==> src/rtl/mat_pkg.sv <==
// Shared definitions for the matrix text formatter: ASCII codes, FSM states,
// default FIFO depth and the binary-to-BCD helper.
package mat_pkg;

  localparam int DEF_FIFO_DEPTH = 64;

  localparam logic [7:0] ASCII_0  = 8'h30;
  localparam logic [7:0] ASCII_SP = 8'h20;
  localparam logic [7:0] ASCII_CR = 8'h0D;
  localparam logic [7:0] ASCII_LF = 8'h0A;

  typedef enum logic [2:0] {
    IDLE,
    LOAD,
    DIGIT,
    SEP,
    LF
  } fmt_state_e;

  // Double-dabble: {hundreds, tens, units}, exact for 0..255.
  function automatic logic [11:0] bin2bcd(input logic [7:0] bin);
    logic [19:0] sr;
    sr = {12'd0, bin};
    for (int i = 0; i < 8; i++) begin
      if (sr[11:8]  >= 4'd5) sr[11:8]  = sr[11:8]  + 4'd3;
      if (sr[15:12] >= 4'd5) sr[15:12] = sr[15:12] + 4'd3;
      if (sr[19:16] >= 4'd5) sr[19:16] = sr[19:16] + 4'd3;
      sr = sr << 1;
    end
    return sr[19:8];
  endfunction

endpackage

==> src/rtl/mat_sync_fifo.sv <==
// Single-clock FIFO with first-word-fall-through read data. The caller
// guarantees no pop when empty and no push when full unless popping.
module mat_sync_fifo #(
  parameter int WIDTH = 8,
  parameter int DEPTH = 64,
  localparam int AW   = $clog2(DEPTH)
) (
  input  logic             clk,
  input  logic             rst,
  input  logic             push,
  input  logic [WIDTH-1:0] wr_data,
  input  logic             pop,
  output logic [WIDTH-1:0] rd_data,
  output logic             full,
  output logic             empty,
  output logic [AW:0]      count
);

  logic [WIDTH-1:0] mem [DEPTH];
  logic [AW-1:0]    wr_ptr;
  logic [AW-1:0]    rd_ptr;

  // NOTE: storage is deliberately not reset; only pointers and count are,
  // which keeps the array a plain RAM and makes stale contents unreachable.
  always_ff @(posedge clk) begin
    if (push) mem[wr_ptr] <= wr_data;
  end

  always_ff @(posedge clk or posedge rst) begin
    if (rst) begin
      wr_ptr <= '0;
      rd_ptr <= '0;
      count  <= '0;
    end else begin
      if (push) wr_ptr <= wr_ptr + 1'b1;
      if (pop)  rd_ptr <= rd_ptr + 1'b1;
      case ({push, pop})
        2'b10:   count <= count + 1'b1;
        2'b01:   count <= count - 1'b1;
        default: count <= count;
      endcase
    end
  end

  assign rd_data = mem[rd_ptr];
  assign full    = (count == (AW+1)'(DEPTH));
  assign empty   = (count == '0);

endmodule

==> src/rtl/mat_uart_formatter.sv <==
// Renders the element stream as ASCII decimal rows (space separated, CR LF
// per row) onto a valid/ready byte port. Define MAT_FMT_PAD_EN for fixed
// 3-character right-aligned fields instead of leading-zero suppression.
module mat_uart_formatter
  import mat_pkg::*;
#(
  parameter int DATA_WIDTH = 8,
  parameter int FIFO_DEPTH = DEF_FIFO_DEPTH
) (
  input  logic                  clk,
  input  logic                  rst,
  input  logic                  in_valid,
  input  logic [DATA_WIDTH-1:0] in_elem,
  input  logic                  in_row_end,
  input  logic                  in_last,
  output logic                  tx_valid,
  output logic [7:0]            tx_data,
  input  logic                  tx_ready,
  output logic                  busy,
  output logic                  frame_done,
  output logic                  overflow
);

  localparam int AW = $clog2(FIFO_DEPTH);

  typedef struct packed {
    logic                  last;
    logic                  row_end;
    logic [DATA_WIDTH-1:0] elem;
  } entry_t;

  entry_t     fifo_wr;
  entry_t     fifo_rd;
  logic       fifo_push;
  logic       fifo_pop;
  logic       fifo_full;
  logic       fifo_empty;
  logic [AW:0] fifo_count;

  fmt_state_e state;
  fmt_state_e state_next;
  entry_t     elem_q;
  logic [11:0] digits_q;
  logic [1:0]  idx_q;
  logic [11:0] bcd;
  logic [1:0]  first_idx;
  logic [3:0]  cur_digit;
  logic [7:0]  digit_char;
  logic        tx_accept;
`ifdef MAT_FMT_PAD_EN
  logic [1:0]  lead_q;
`endif

  // A pop frees a slot in the same cycle, so a push while full is still legal.
  assign fifo_pop  = (state == IDLE) && !fifo_empty;
  assign fifo_push = in_valid && (!fifo_full || fifo_pop);
  assign fifo_wr   = '{last: in_last, row_end: in_row_end, elem: in_elem};
  assign tx_accept = tx_valid && tx_ready;

  mat_sync_fifo #(
    .WIDTH (DATA_WIDTH + 2),
    .DEPTH (FIFO_DEPTH)
  ) u_fifo (
    .clk     (clk),
    .rst     (rst),
    .push    (fifo_push),
    .wr_data (fifo_wr),
    .pop     (fifo_pop),
    .rd_data (fifo_rd),
    .full    (fifo_full),
    .empty   (fifo_empty),
    .count   (fifo_count)
  );

  always_comb begin
    bcd = bin2bcd(8'(elem_q.elem));
    if (bcd[11:8] != 4'd0)     first_idx = 2'd0;
    else if (bcd[7:4] != 4'd0) first_idx = 2'd1;
    else                       first_idx = 2'd2;
  end

  always_comb begin
    case (idx_q)
      2'd0:    cur_digit = digits_q[11:8];
      2'd1:    cur_digit = digits_q[7:4];
      default: cur_digit = digits_q[3:0];
    endcase
    digit_char = ASCII_0 + {4'd0, cur_digit};
`ifdef MAT_FMT_PAD_EN
    if (idx_q < lead_q) digit_char = ASCII_SP;
`endif
  end

  // NOTE: every output of this block gets a default before the case, so no
  // path through it can leave a value unassigned and infer a latch.
  always_comb begin
    state_next = state;
    tx_valid   = 1'b0;
    tx_data    = 8'h00;
    case (state)
      IDLE:  if (!fifo_empty) state_next = LOAD;
      LOAD:  state_next = DIGIT;
      DIGIT: begin
        tx_valid = 1'b1;
        tx_data  = digit_char;
        if (tx_ready && idx_q == 2'd2) state_next = SEP;
      end
      SEP: begin
        tx_valid = 1'b1;
        tx_data  = elem_q.row_end ? ASCII_CR : ASCII_SP;
        if (tx_ready) state_next = elem_q.row_end ? LF : IDLE;
      end
      LF: begin
        tx_valid = 1'b1;
        tx_data  = ASCII_LF;
        if (tx_ready) state_next = IDLE;
      end
      default: state_next = IDLE;
    endcase
  end

  always_ff @(posedge clk or posedge rst) begin
    if (rst) begin
      state      <= IDLE;
      elem_q     <= '0;
      digits_q   <= '0;
      idx_q      <= '0;
`ifdef MAT_FMT_PAD_EN
      lead_q     <= '0;
`endif
      frame_done <= 1'b0;
      overflow   <= 1'b0;
      busy       <= 1'b0;
    end else begin
      state <= state_next;
      if (fifo_pop) elem_q <= fifo_rd;
      if (state == LOAD) begin
        digits_q <= bcd;
`ifdef MAT_FMT_PAD_EN
        idx_q    <= 2'd0;
        lead_q   <= first_idx;
`else
        idx_q    <= first_idx;
`endif
      end else if (state == DIGIT && tx_accept) begin
        idx_q <= idx_q + 2'd1;
      end
      // The final byte of a frame is the space, or the LF when the row ends.
      frame_done <= tx_accept && elem_q.last &&
                    ((state == SEP && !elem_q.row_end) || state == LF);
      overflow   <= overflow | (in_valid && fifo_full && !fifo_pop);
      busy       <= fifo_push || (state != IDLE) || (fifo_count != '0);
    end
  end

endmodule
==> config.mk <==
export PLATFORM = asap7
export DESIGN_NAME = mat_uart_formatter
export DESIGN_NICKNAME = d
export VERILOG_FILES = /design/src/rtl/mat_pkg.sv /design/src/rtl/mat_sync_fifo.sv /design/src/rtl/mat_uart_formatter.sv
export SDC_FILE = /design/constraint.sdc
export NUM_CORES = 1
export LEC_CHECK = 0
export BUFFER_PORTS_ARGS = -buffer_cell BUFx2_ASAP7_75t_R
export CORE_MARGIN = 1.2
export CORE_UTILIZATION = 60
export CORNER = BC
export CTS_CLUSTER_DIAMETER = 15
export DETAILED_ROUTE_END_ITERATION = 10
export GPL_TIMING_DRIVEN = 0
export PLACE_DENSITY = 0.81
export SLEW_MARGIN = 20
export SYNTH_ARGS = -nofsm -noshare
export SYNTH_HDL_FRONTEND = slang
export SYNTH_SLANG_ARGS = --single-unit
==> constraint.sdc <==
# times in ps, capacitances in fF
create_clock -name clk -period 650 [get_ports clk]
set_input_delay 162.5 -clock clk [delete_from_list [all_inputs] [get_ports clk]]
set_output_delay 162.5 -clock clk [all_outputs]
set_load 5 [all_outputs]
# Word level (Yosys, flattened, before mapping)
# Memories as Yosys holds them, arrays and structs flattened. A register that Yosys moved wholly into a read port is not among the register bits.
# Cells that the tools add are included.
# totals
regBits	39
out_inout_bits	12
mem_bits_rw	640
in_bits	14
word_cells	130
mem_count	1
# classes
n_mux	35
bitwise	1
reduce_logical	29
n_eq_ne	13
n_lt_le_gt_ge	18
add_sub_neg	24
# mem_list
name	words	width	rd	rd_clocked_by_memory_dff	write_ports	line_no	source
u_fifo.mem	64	10	1	1	1	mat_sync_fifo.sv:19	logic [WIDTH-1:0] mem [DEPTH];
# ops
operator	n
4-bit by 3-bit >= comparator with 1-bit output (second input constant)	15
4-bit 2-to-1 mux	12
4-bit by 2-bit adder with 4-bit output (second input constant)	11
3-bit 2-to-1 mux	11
7-bit one-hot mux with 3 select lines	1
3-bit one-hot mux with 5 select lines	1
7-bit one-hot mux with 2 select lines	1
3-bit by 2-bit adder with 3-bit output (second input constant)	4
6-bit by 1-bit adder with 6-bit output (second input constant)	2
1-bit logical AND	10
2-bit 2-to-1 mux	4
2-bit != test (second input constant)	4
4-bit one-hot mux with 2 select lines	1
4-bit nonzero test	2
6-bit by 4-bit adder with 7-bit output (first input constant)	1
7-bit by 1-bit adder with 7-bit output (second input constant)	1
7-bit equality test (second input constant)	1
7-bit logical NOT	1
7-bit nonzero test	1
7-bit by 1-bit subtractor with 7-bit output (second input constant)	1
1-bit by 2-bit adder with 3-bit output (second input constant)	2
3-bit by 2-bit equality test with 1-bit output (second input constant)	2
1-bit by 3-bit >= comparator with 1-bit output (second input constant)	2
6-bit 2-to-1 mux	1
other kinds (17)	28

# Logic depth before layout (Yosys ltp)
# Gate-level depths: netlist of run 1.
# depth
word_depth	18
ltp_mapped	12
ltp_nobuf	11

# Modules after synthesis
# Synthesis of run 1 repeated with hierarchy kept, for this count alone.
# hier_totals
hier_cells	3775
area_unflattened_um2	477.582
# by_module_without_submodules
mod	area_each_um2	cells_each	seq_area_each_um2	n_inst
mat_sync_fifo	443.538	3503	193.827	1
mat_uart_formatter	34.044	272	10.614	1

# Least setup slack after synthesis of run 1
# No wires, ideal clock.
# synth_timing
path_type	in2reg
start	in in_valid
end	reg u_fifo.count[6]
arrival_time_ps	388.4
stages	11
t_required_ps	635.3
setup_time_ps	14.7
path_buffers	1
path_slack_ps	246.9
path_cell_list	INVx1 > AND3x1 > BUFx2 > INVx1 > FAx1 > INVx1 > FAx1 > FAx1 > OR5x1 > OA21x2 > XNOR2x2
# synth_via
elab_chain_len	3
word_cells_on_any_way	5
# synth_lines
item	line_no	source
start, declared	mat_uart_formatter.sv:12	input logic in_valid,
1-bit logical AND (*)	mat_uart_formatter.sv:56	assign fifo_push = in_valid && (!fifo_full || fifo_pop);
2-bit by 1-bit equality test with 1-bit output / 2-bit equality test (equally long branches)	mat_sync_fifo.sv:37	case ({push, pop})
7-bit one-hot mux with 2 select lines / 2-bit nonzero test (equally long branches)	-	
end signal, assigned	mat_sync_fifo.sv:38	2'b10: count <= count + 1'b1;
end signal, assigned	mat_sync_fifo.sv:39	2'b01: count <= count - 1'b1;
end signal, assigned	mat_sync_fifo.sv:40	default: count <= count;
end, declared	mat_sync_fifo.sv:16	output logic [AW:0] count
# Every way passes the cells marked *; elsewhere a longest branch is shown, timed or not.
# A chain may end at the register's enable or synchronous reset.

# Final worst setup path of run 1
# layout_timing
start	reg state[1]
end	out tx_data[1]
# layout_via
elab_chain_len	2
word_cells_on_any_way	4
# layout_lines
item	line_no	source
start, declared	mat_uart_formatter.sv:40	fmt_state_e state;
start signal, assigned	mat_uart_formatter.sv:135	state <= state_next;
3-bit equality test / 3-bit by 2-bit equality test with 1-bit output (equally long branches)	mat_uart_formatter.sv:100	case (state)
7-bit one-hot mux with 3 select lines (*)	mat_uart_formatter.sv:100	
end, declared	mat_uart_formatter.sv:17	output logic [7:0] tx_data,
# Marks and branches as above.

==> results.json, run 1 <==
{
  "outcome": "completed",
  "p_int_w": 0.00557,
  "grt_pass1_vias": 32200,
  "cts_tree": "built",
  "cts_sinks": 687,
  "synth_area_um2": 492,
  "ys_seq_area_frac": 0.415,
  "overflow": 0,
  "p_sw_w": 0.00335,
  "syn_area_per_cell_um2": 0.126,
  "hp-start": "overflow",
  "power.total_w": 0.00892,
  "grt_usage": 0.187,
  "clkPwrFrac": 0.137,
  "holdBufCountCts": 0,
  "setup_tns_ps": 0,
  "postCtsSetupRepairBufs": 0,
  "cts-buffers-inserted": 36,
  "diodes": 0,
  "dpl_worst_slack_ps": 207,
  "fp.dieArea_um2": 963,
  "yosysWarnings": 1,
  "dr.pass1.iters": 6,
  "drive_gt1_frac": 0.362,
  "ant_nets": 0,
  "cap_violations": 0,
  "drc": 0,
  "holdPathStages": 1,
  "netlist.area_leader.share": 0.379,
  "min_period_ps": 405,
  "totalWireLength_um": 15600,
  "cp_data_required_time_ps": 488,
  "grt_first_pass_wirelength_um": 21300,
  "place_area_um2": 503,
  "num_rows": 105,
  "hold_path_end": "overflow",
  "ff2ff_setup_slack_ps": 300,
  "reg2reg_depth": 12,
  "fin_crit_sh": 0.623,
  "stdcell_area_um2": 518,
  "htree_levels": 2,
  "comb_power_share": 0.509,
  "crit_type": "register to output port",
  "nFillCells": 4333,
  "fin_nets": 4022,
  "insertion_delay_ps": 81,
  "core_um2": 810,
  "cts_root_buf": "BUFx8",
  "ys_async_sr_fraction": 0.0684,
  "yosys_register_bits": 687,
  "setup_slack_ps": 245,
  "rsz0062_at_grt": "false",
  "tightest_slew_ps": 169,
  "cts_resized": 0,
  "finalSetupViolCount": 0,
  "hold_viol": 0,
  "critPathLaunchType": "register",
  "synth_area_leaders": "DFFHQNx1 38%, NAND2x1 13%, OA21x2 13%",
  "clockBufferDepth": 3,
  "p_leak_nw": 344,
  "r2r_start": "u_fifo.count[4]",
  "synth_top_cell_by_area": "DFFHQNx1",
  "start_util": 0.608,
  "detail_route.wl_per_cell_um": 3.63,
  "post-dp-hpwl_um": 11000,
  "grt_max_degree": 48,
  "routed_via_density": 9.00,
  "syn_to_final_growth_pct": 5.31,
  "syn_inst": 3907,
  "cellPowerDensity_nw_per_um2": 17200,
  "crit_arrival_ps": 243,
  "cp_max_fo": 7,
  "hold_slack_ps": 37.2,
  "seq_power_share": 0.353,
  "synthDistinctLibCells": 49,
  "fmax_mhz": 2470,
  "regToRegEndpoint": "u_fifo.count[6]",
  "die_h_um": 31.0,
  "ys.flop_type": "DFFHQNx1",
  "ios": 26,
  "drt_iter0_drc": 1178,
  "worstHoldPathType": "register to register",
  "peakVddDrop_mv": 7.02,
  "end_kind": "output port",
  "vias": 38700,
  "fin_worst_skew_ps": 12.6,
  "dieWidth_um": 31.0,
  "io_buffers": 13,
  "place_congestion": 0.749,
  "clk_pin_slew_ps": 15,
  "drv_slew": 0,
  "p_sw_frac": 0.376,
  "maxSlewHeadroom": 0.472
}
per-stage QoR:
step                utilization  cells
global placement          0.621   4230
global route              0.640   4296
CTS                       0.640   4296
floorplan                     -   3954
finish                    0.640   4296
detailed placement        0.621   4230
synthesized netlist by cell type (3+ instances only):
library cell,n
AO32x1,7
BUFx2,308
AO33x2,20
OA21x2,605
BUFx3,37
AO21x1,378
OR3x1,133
DFFASRHQNx1,47
XNOR2x2,16
AND3x1,113
BUFx6f,10
DFFHQNx1,640
AND2x2,20
INVx1,362
FAx1,3
OR4x1,22
BUFx12f,4
OR2x2,6
OA211x2,302
NOR2x1,45
AND4x2,3
AO21x2,3
NAND2x1,748
OAI21x1,6
NAND2x2,25
AND4x1,10
AOI21x1,3
cell type report:
class | instances | area [um^2] | share of cell area
Sequential cell | 687 | 204 | 0.394
Buffer | 361 | 28.4 | 0.0549
Multi-Input combinational cell | 2495 | 243 | 0.470
Clock buffer | 51 | 14.1 | 0.0271
Timing Repair Buffer | 13 | 0.948 | 0.00183
Tie cell | 49 | 2.14 | 0.00414
Clock inverter | 15 | 1.37 | 0.00264
Tap cell | 263 | 7.67 | 0.0148
Inverter | 362 | 15.8 | 0.0306
power by group through the flow:
stage / registers [W] / clock network [W] / logic (W)
CTS: 0.00315 / 0.00121 / 0.00441
floorplan: 0.00317 / 0 / 0.00364
global placement: 0.00321 / 0 / 0.00437
global route: 0.00318 / 0.00125 / 0.00459
detailed placement: 0.00321 / 0 / 0.00439
finish: 0.00315 / 0.00123 / 0.00454
critical path, stage by stage (launching register included):
cell	delay [ps]
DFFASRHQNx1	57
INVx1	18
AND2x2	25
OA211x2	29
OA21x2	17
BUFx2	19
cells in the final DEF (no fill, tap or decap), drive strengths merged, types with 2 or more instances in the layout:
master / instances
AND2: 21
AND3: 114
AND4: 13
AO21: 381
AO31: 2
AO32: 7
AO33: 20
AOI21: 3
AOI221: 2
BUF: 425
DFFASRHQN: 47
DFFHQN: 640
FA: 3
INV: 377
MAJ: 2
NAND2: 773
NOR2: 46
OA21: 605
OA211: 302
OA221: 2
OA222: 2
OA33: 2
OAI21: 6
OAI22: 2
OR2: 6
OR3: 133
OR4: 22
OR5: 2
TIEHI: 47
TIELO: 2
XNOR2: 16
XOR2: 2
flip-flops by register name, indices dropped and copies added, names as in the netlist:
signal / count
frame_done: 1
state: 3
u_fifo.mem: 640
u_fifo.rd_ptr: 6
bcd: 1
digits_q: 10
overflow: 1
u_fifo.count: 7
elem_q: 9
busy: 1
idx_q: 2
u_fifo.wr_ptr: 6
per-layer routing:
| metal | track usage | share of wire | wire length (um) |
|---|---|---|---|
| M7 | 0.00710 | 0.0044 | 68 |
| M4 | 0.0872 | 0.18 | 2870 |
| M6 | 0.0131 | 0.011 | 176 |
| M3 | 0.360 | 0.45 | 7020 |
| M2 | 0.398 | 0.29 | 4590 |
| M5 | 0.0654 | 0.057 | 882 |
kinds of logic (layout without fill, tap and decap cells):
group / count (synthesis) / in the layout / share of synthesized area
AOI/OAI and AO/OA: 1341 / 1341 / 0.281
adders and majority gates: 5 / 5 / 0.00178
xor gates and xnor gates: 18 / 18 / 0.00587
other: 2 / 49 / 0.000178
DFF: 687 / 687 / 0.415
buffers and inverters: 723 / 802 / 0.0899
and+or+nand+nor: 1131 / 1131 / 0.206
worst max-delay path by stage:
stage | from | end | slack, ps
finish | state[1] | tx_data[1] | 245
global placement | in_valid | u_fifo.count[6] | 211
floorplan | in_valid | u_fifo.count[6] | 247
CTS | idx_q[0] | tx_data[1] | 241
global route | state[1] | tx_data[3] | 237
detailed placement | in_valid | u_fifo.count[6] | 207
Power figures use the tool's default switching activity.
==> run 2, diff against run 1 <==
- CORE_UTILIZATION: 60 -> 57
- clock period: 650 -> 360 ps (I/O delays scaled with it)
==> run 2 against run 1 <==
Compared with the run above: non-clock buffer count is 2 higher; critical path depth is 7 higher; first-iteration DRC count is 15% higher; combinational power is 81% higher; global-route usage is 0.71 points lower; via count is 0.67% higher; critical path type is now register to register.
==> results.json, run 2 (synthesis results as in run 1) <==
{
  "outcome": "completed",
  "crit_arrival_ps": 411,
  "insertion_delay_ps": 77,
  "p_sw_frac": 0.373,
  "cap_violations": 0,
  "min_period_ps": 349,
  "core_um2": 855,
  "crit_type": "register to register",
  "stdcell_area_um2": 520,
  "fp.dieArea_um2": 1010,
  "grt_first_pass_wirelength_um": 21400,
  "ios": 26,
  "critPathLaunchType": "register",
  "post-dp-hpwl_um": 11100,
  "nFillCells": 4447,
  "p_int_w": 0.0102,
  "vias": 38900,
  "p_sw_w": 0.00606,
  "peakVddDrop_mv": 10.1,
  "drt_iter0_drc": 1351,
  "cts_root_buf": "BUFx8",
  "num_rows": 108,
  "cellPowerDensity_nw_per_um2": 31300,
  "syn_to_final_growth_pct": 5.70,
  "die_h_um": 31.8,
  "place_congestion": 0.707,
  "dieWidth_um": 31.8,
  "ant_nets": 0,
  "htree_levels": 2,
  "drc": 0,
  "end_kind": "register",
  "comb_power_share": 0.506,
  "diodes": 0,
  "routed_via_density": 9.04,
  "cp_max_fo": 6,
  "cts-buffers-inserted": 36,
  "clk_pin_slew_ps": 17,
  "io_buffers": 13,
  "top_register": "u_fifo.mem",
  "fin_nets": 4024,
  "finalSetupViolCount": 0,
  "drv_slew": 0,
  "hold_viol": 0,
  "clkPwrFrac": 0.144,
  "fin_worst_skew_ps": 9.57,
  "biggestRegsByFlops": "u_fifo.mem: 640 flops, digits_q: 10 flops, elem_q: 9 flops",
  "cp_data_required_time_ps": 423,
  "overflow": 0,
  "cts_sinks": 687,
  "rsz0062_at_grt": "false",
  "drive_gt1_frac": 0.362,
  "grt_usage": 0.180,
  "maxSlewHeadroom": 0.432,
  "fin_crit_sh": 0.969,
  "tightest_slew_ps": 182,
  "layout_commonest_cell": "NAND2x1",
  "detail_route.wl_per_cell_um": 3.66,
  "largest_reg_flops": 640,
  "dr.pass1.iters": 5,
  "fmax_mhz": 2870,
  "totalWireLength_um": 15700,
  "grt_pass1_vias": 32400,
  "final_cell_mix": "748 x NAND2x1, 640 x DFFHQNx1, 605 x OA21x2, 378 x AO21x1, 361 x INVx1",
  "clockBufferDepth": 3,
  "p_leak_nw": 345,
  "setup_slack_ps": 11.2,
  "grt_max_degree": 48,
  "worstHoldPathType": "primary input to register",
  "dpl_worst_slack_ps": -9.22,
  "place_area_um2": 503,
  "holdBufCountCts": 0,
  "start_util": 0.576,
  "cts_resized": 0,
  "cts_tree": "built",
  "seq_power_share": 0.350
}
-- run 2: cell types whose count changed in the layout (fill, tap and decap cells not counted) --
cell          before  now
BUFx3             37   39
BUFx4f             6    4
INVx3              7    4
BUFx2            322  324
INVx4              4    1
CKINVDCx6p67       0    1
BUFx8              7    6
BUFx24             2    5
INVx6              1    0
BUFx12             5    8
-- run 2: metrics by stage --
step	setup TNS, ps	instances	power (W)	utilization	hold WS (ps)
final	0	4305	0.0163	0.608	28.8
after global routing	0	4305	0.0164	0.608	24.8
after CTS	0	4303	0.0160	0.608	24.3
after detailed placement	-9.22	4238	0.0137	0.588	37.6
after global placement	-6.88	4238	0.0137	0.588	37.2
after floorplan	0	3954	0.0123	-	35.9
-- run 2: worst paths after layout --
path,from,endpoint,slack [ps],depth (start not counted)
min in group asynchronous,rst,digits_q[3],41,2
worst max register to register,u_fifo.count[1],u_fifo.count[6],11,12
worst max-delay path,u_fifo.count[1],u_fifo.count[6],11,12
max in group asynchronous,rst,u_fifo.wr_ptr[5],268,2
worst min-delay path,tx_ready,frame_done,29,2
worst min register to register,overflow,overflow,37,1
-- run 2: final cells by class --
cell class | instances | area, um^2 | area share
well taps | 271 | 7.90 | 0.0152
inverters | 362 | 15.8 | 0.0305
repair buffers | 15 | 1.12 | 0.00216
clock buffers | 56 | 15.8 | 0.0304
plain buffers | 361 | 28.4 | 0.0547
flip-flops and latches | 687 | 204 | 0.393
multi-input cells | 2495 | 243 | 0.468
tie cells | 49 | 2.14 | 0.00412
clock inverters | 9 | 1.12 | 0.00216
-- run 2: routing by layer --
| layer | GRT usage | up-vias | routed length [um] |
|---|---|---|---|
| M7 | 0.00176 | - | 18 |
| M6 | 0.00417 | 8 | 82 |
| M5 | 0.0610 | 70 | 884 |
| M4 | 0.0865 | 623 | 2990 |
| M3 | 0.352 | 4106 | 7180 |
| M2 | 0.384 | 20900 | 4600 |
| M1 | - | 13200 | - |
-- run 2: timing repair --
| action | in CTS | in global routing |
|---|---|---|
| endpoints found under the hold margin | 0 | 0 |
| setup buffers | 0 | 2 |
| setup endpoints to repair | 0 | 1 |
-- run 2: power groups by stage --
stage	Combinational [W]	Clock [W]	Sequential (W)
3_5_place_dp	0.00795	0	0.00579
6_report	0.00823	0.00234	0.00569
2_1_floorplan	0.00657	0	0.00573
3_3_place_gp	0.00789	0	0.00579
4_1_cts	0.00797	0.00231	0.00569
5_1_grt	0.00830	0.00239	0.00574
-- run 2: worst max-delay path, stage by stage (launching register included) --
cell,delay [ps]
DFFASRHQNx1,57
NAND2x1,19
OR4x1,28
AND3x1,22
BUFx2,21
INVx1,18
FAx1,20
INVx1,13
FAx1,34
FAx1,30
OR5x1,37
OA21x2,14
XNOR2x2,20
==> run 3, diff against run 2 <==
- BUFFER_PORTS_ARGS: -buffer_cell BUFx2_ASAP7_75t_R -> not set
- CORE_UTILIZATION: 57 -> 58
- DONT_BUFFER_PORTS: not set -> 1
- PLACE_DENSITY: 0.81 -> 0.82
==> run 3 against run 2 <==
Compared with the run above: cell area fell by 0.43%; via count fell by 0.40%; register-to-register slack is essentially flat; non-clock buffer count decreased by 13; setup slack improved by 0.41 ps; critical path depth is 1 higher; clock power down 5%; die area fell by 1.6%; fmax is 0.12% higher; sequential share of layout area is 0.17 points higher; sequential power about the same; total power decreased by 0.92%.
==> results.json, run 3 (synthesis results as in run 1) <==
{
  "outcome": "completed",
  "start_util": 0.586,
  "hold_path_end": "frame_done",
  "top_register": "u_fifo.mem",
  "dieWidth_um": 31.5,
  "drt_iter0_drc": 1268,
  "dr.pass1.iters": 5,
  "grt_pass1_vias": 32400,
  "die_h_um": 31.5,
  "regToRegEndpoint": "u_fifo.count[4]",
  "syn_to_final_growth_pct": 5.24,
  "ff2ff_setup_slack_ps": 12,
  "fin_nets": 4011,
  "worstHoldPathType": "primary input to register",
  "grt_usage": 0.180,
  "r2r_start": "u_fifo.count[1]",
  "cpMaxStageDelayCell": "DFFASRHQNx1",
  "ios": 26,
  "tightest_slew_ps": 173,
  "critical_path.cell_chain": "NAND2x1 > OR4x1 > AND3x1 > BUFx2 > INVx1 > FAx1 > INVx1 > FAx1 > FAx1 > BUFx3 > NOR2x1 > AO32x1 > XNOR2x2",
  "cp_data_required_time_ps": 419,
  "place_area_um2": 502,
  "routed_via_density": 9.04,
  "holdPathStages": 1,
  "peakVddDrop_mv": 13.0,
  "overflow": 0,
  "largest_reg_flops": 640,
  "place_congestion": 0.760,
  "post-dp-hpwl_um": 10900,
  "cpLargestDelayFamily": "adder cells",
  "fin_worst_skew_ps": 9.00,
  "cp_max_fo": 6,
  "finalSetupViolCount": 0,
  "cts_root_buf": "BUFx8",
  "grt_first_pass_wirelength_um": 21300,
  "critPathMaxStageDelay_ps": 56,
  "setup_tns_ps": 0,
  "crit_type": "register to register",
  "vias": 38800,
  "drive_gt1_frac": 0.360,
  "detail_route.wl_per_cell_um": 3.62,
  "final_cell_mix": "748 x NAND2x1, 640 x DFFHQNx1, 605 x OA21x2, 378 x AO21x1, 361 x INVx1",
  "drc": 0,
  "fp.dieArea_um2": 994,
  "htree_levels": 2,
  "cap_violations": 0,
  "hold_viol": 0,
  "ant_nets": 0,
  "power.total_w": 0.0161,
  "layout_commonest_cell": "NAND2x1",
  "hp-start": "tx_ready",
  "finalNonFillerCells": 4288,
  "setup_slack_ps": 11.6,
  "rsz0062_at_grt": "false",
  "end_kind": "register",
  "cts_tree": "built",
  "clk_pin_slew_ps": 15,
  "diodes": 0,
  "io_buffers": 0,
  "critPathMostFrequentCell": "FAx1",
  "stdcell_area_um2": 518,
  "holdBufCountCts": 0,
  "num_rows": 107,
  "cellPowerDensity_nw_per_um2": 31100,
  "core_um2": 839,
  "min_period_ps": 348,
  "p_leak_nw": 343,
  "fmax_mhz": 2870,
  "critPathLaunchType": "register",
  "path_buf_inv": 4,
  "clockBufferDepth": 3,
  "maxSlewHeadroom": 0.461,
  "fin_crit_sh": 0.968,
  "crit_arrival_ps": 408,
  "drv_slew": 0,
  "dpl_worst_slack_ps": 9.55,
  "nFillCells": 4263,
  "totalWireLength_um": 15500,
  "reg2reg_depth": 13,
  "insertion_delay_ps": 75,
  "cts_sinks": 687,
  "dp.cells": 4222,
  "biggestRegsByFlops": "u_fifo.mem: 640 flops, digits_q: 10 flops, elem_q: 9 flops",
  "grt_max_degree": 48,
  "cts-buffers-inserted": 36
}
[run 3: cell types whose count changed in the layout (fill, tap and decap cells not counted)]
cell          change
BUFx12            -1
BUFx2            -13
BUFx24            -3
BUFx4f            +6
BUFx8             -1
CKINVDCx11        +1
CKINVDCx6p67      -1
INVx4             -1
INVx8             -1
[run 3: what timing repair did]
| action | in CTS | in global routing |
|---|---|---|
| endpoints found under the setup margin | 0 | 1 |
| resized for setup | 0 | 0 |
| setup buffers | 0 | 2 |
[run 3: metrics by stage]
stage | hold slack [ps] | utilization
floorplan | 35.9 | -
global placement | 40.1 | 0.598
detailed placement | 41.7 | 0.598
CTS | 11.5 | 0.617
global route | 10.9 | 0.617
finish | 14.0 | 0.617
[run 3: worst max path at each step]
stage | to | slack [ps] | startpoint | cells after the start
after floorplan | u_fifo.count[6] | 29 | in_valid | 11
after global placement | u_fifo.count[6] | 16 | u_fifo.count[4] | 12
after detailed placement | u_fifo.count[6] | 10 | u_fifo.count[4] | 12
after CTS | u_fifo.count[6] | 7 | u_fifo.count[4] | 12
after global routing | u_fifo.count[4] | 3 | u_fifo.count[1] | 13
final | u_fifo.count[4] | 12 | u_fifo.count[1] | 13
[run 3: final cells by class]
type / instances / area, um^2 / area share
buffer: 361 / 28.4 / 0.0549
clock buffer: 57 / 14.8 / 0.0286
clock inverter: 7 / 0.919 / 0.00177
inverter: 362 / 15.8 / 0.0306
multi-input combinational: 2495 / 243 / 0.470
sequential: 687 / 204 / 0.395
tap: 268 / 7.81 / 0.0151
tie: 49 / 2.14 / 0.00414
timing repair buffer: 2 / 0.175 / 0.000338
[run 3: where the power goes]
| group | switching [W] | internal [W] | total (W) |
|---|---|---|---|
| logic | 0.00425 | 0.00394 | 0.00819 |
| registers | 0.000723 | 0.00497 | 0.00570 |
| clock network | 0.00106 | 0.00116 | 0.00222 |
| total | 0.00604 | 0.0101 | 0.0161 |
[run 3: worst register-to-register path: stages, from the launching register on]
cell and delay (ps):
DFFASRHQNx1 56, NAND2x1 11, OR4x1 41, AND3x1 18, BUFx2 21, INVx1 20
FAx1 18, INVx1 14, FAx1 28, FAx1 33, BUFx3 21, NOR2x1 8
AO32x1 23, XNOR2x2 21
[run 3: metal layers]
layer | wire [um] | up-vias | global-route usage
M6 | 124 | 17 | 0.00570
M1 | - | 13200 | -
M5 | 886 | 104 | 0.0630
M3 | 6970 | 4091 | 0.346
M2 | 4520 | 20700 | 0.378
M4 | 2950 | 655 | 0.0910
M7 | 75 | - | 0.00706
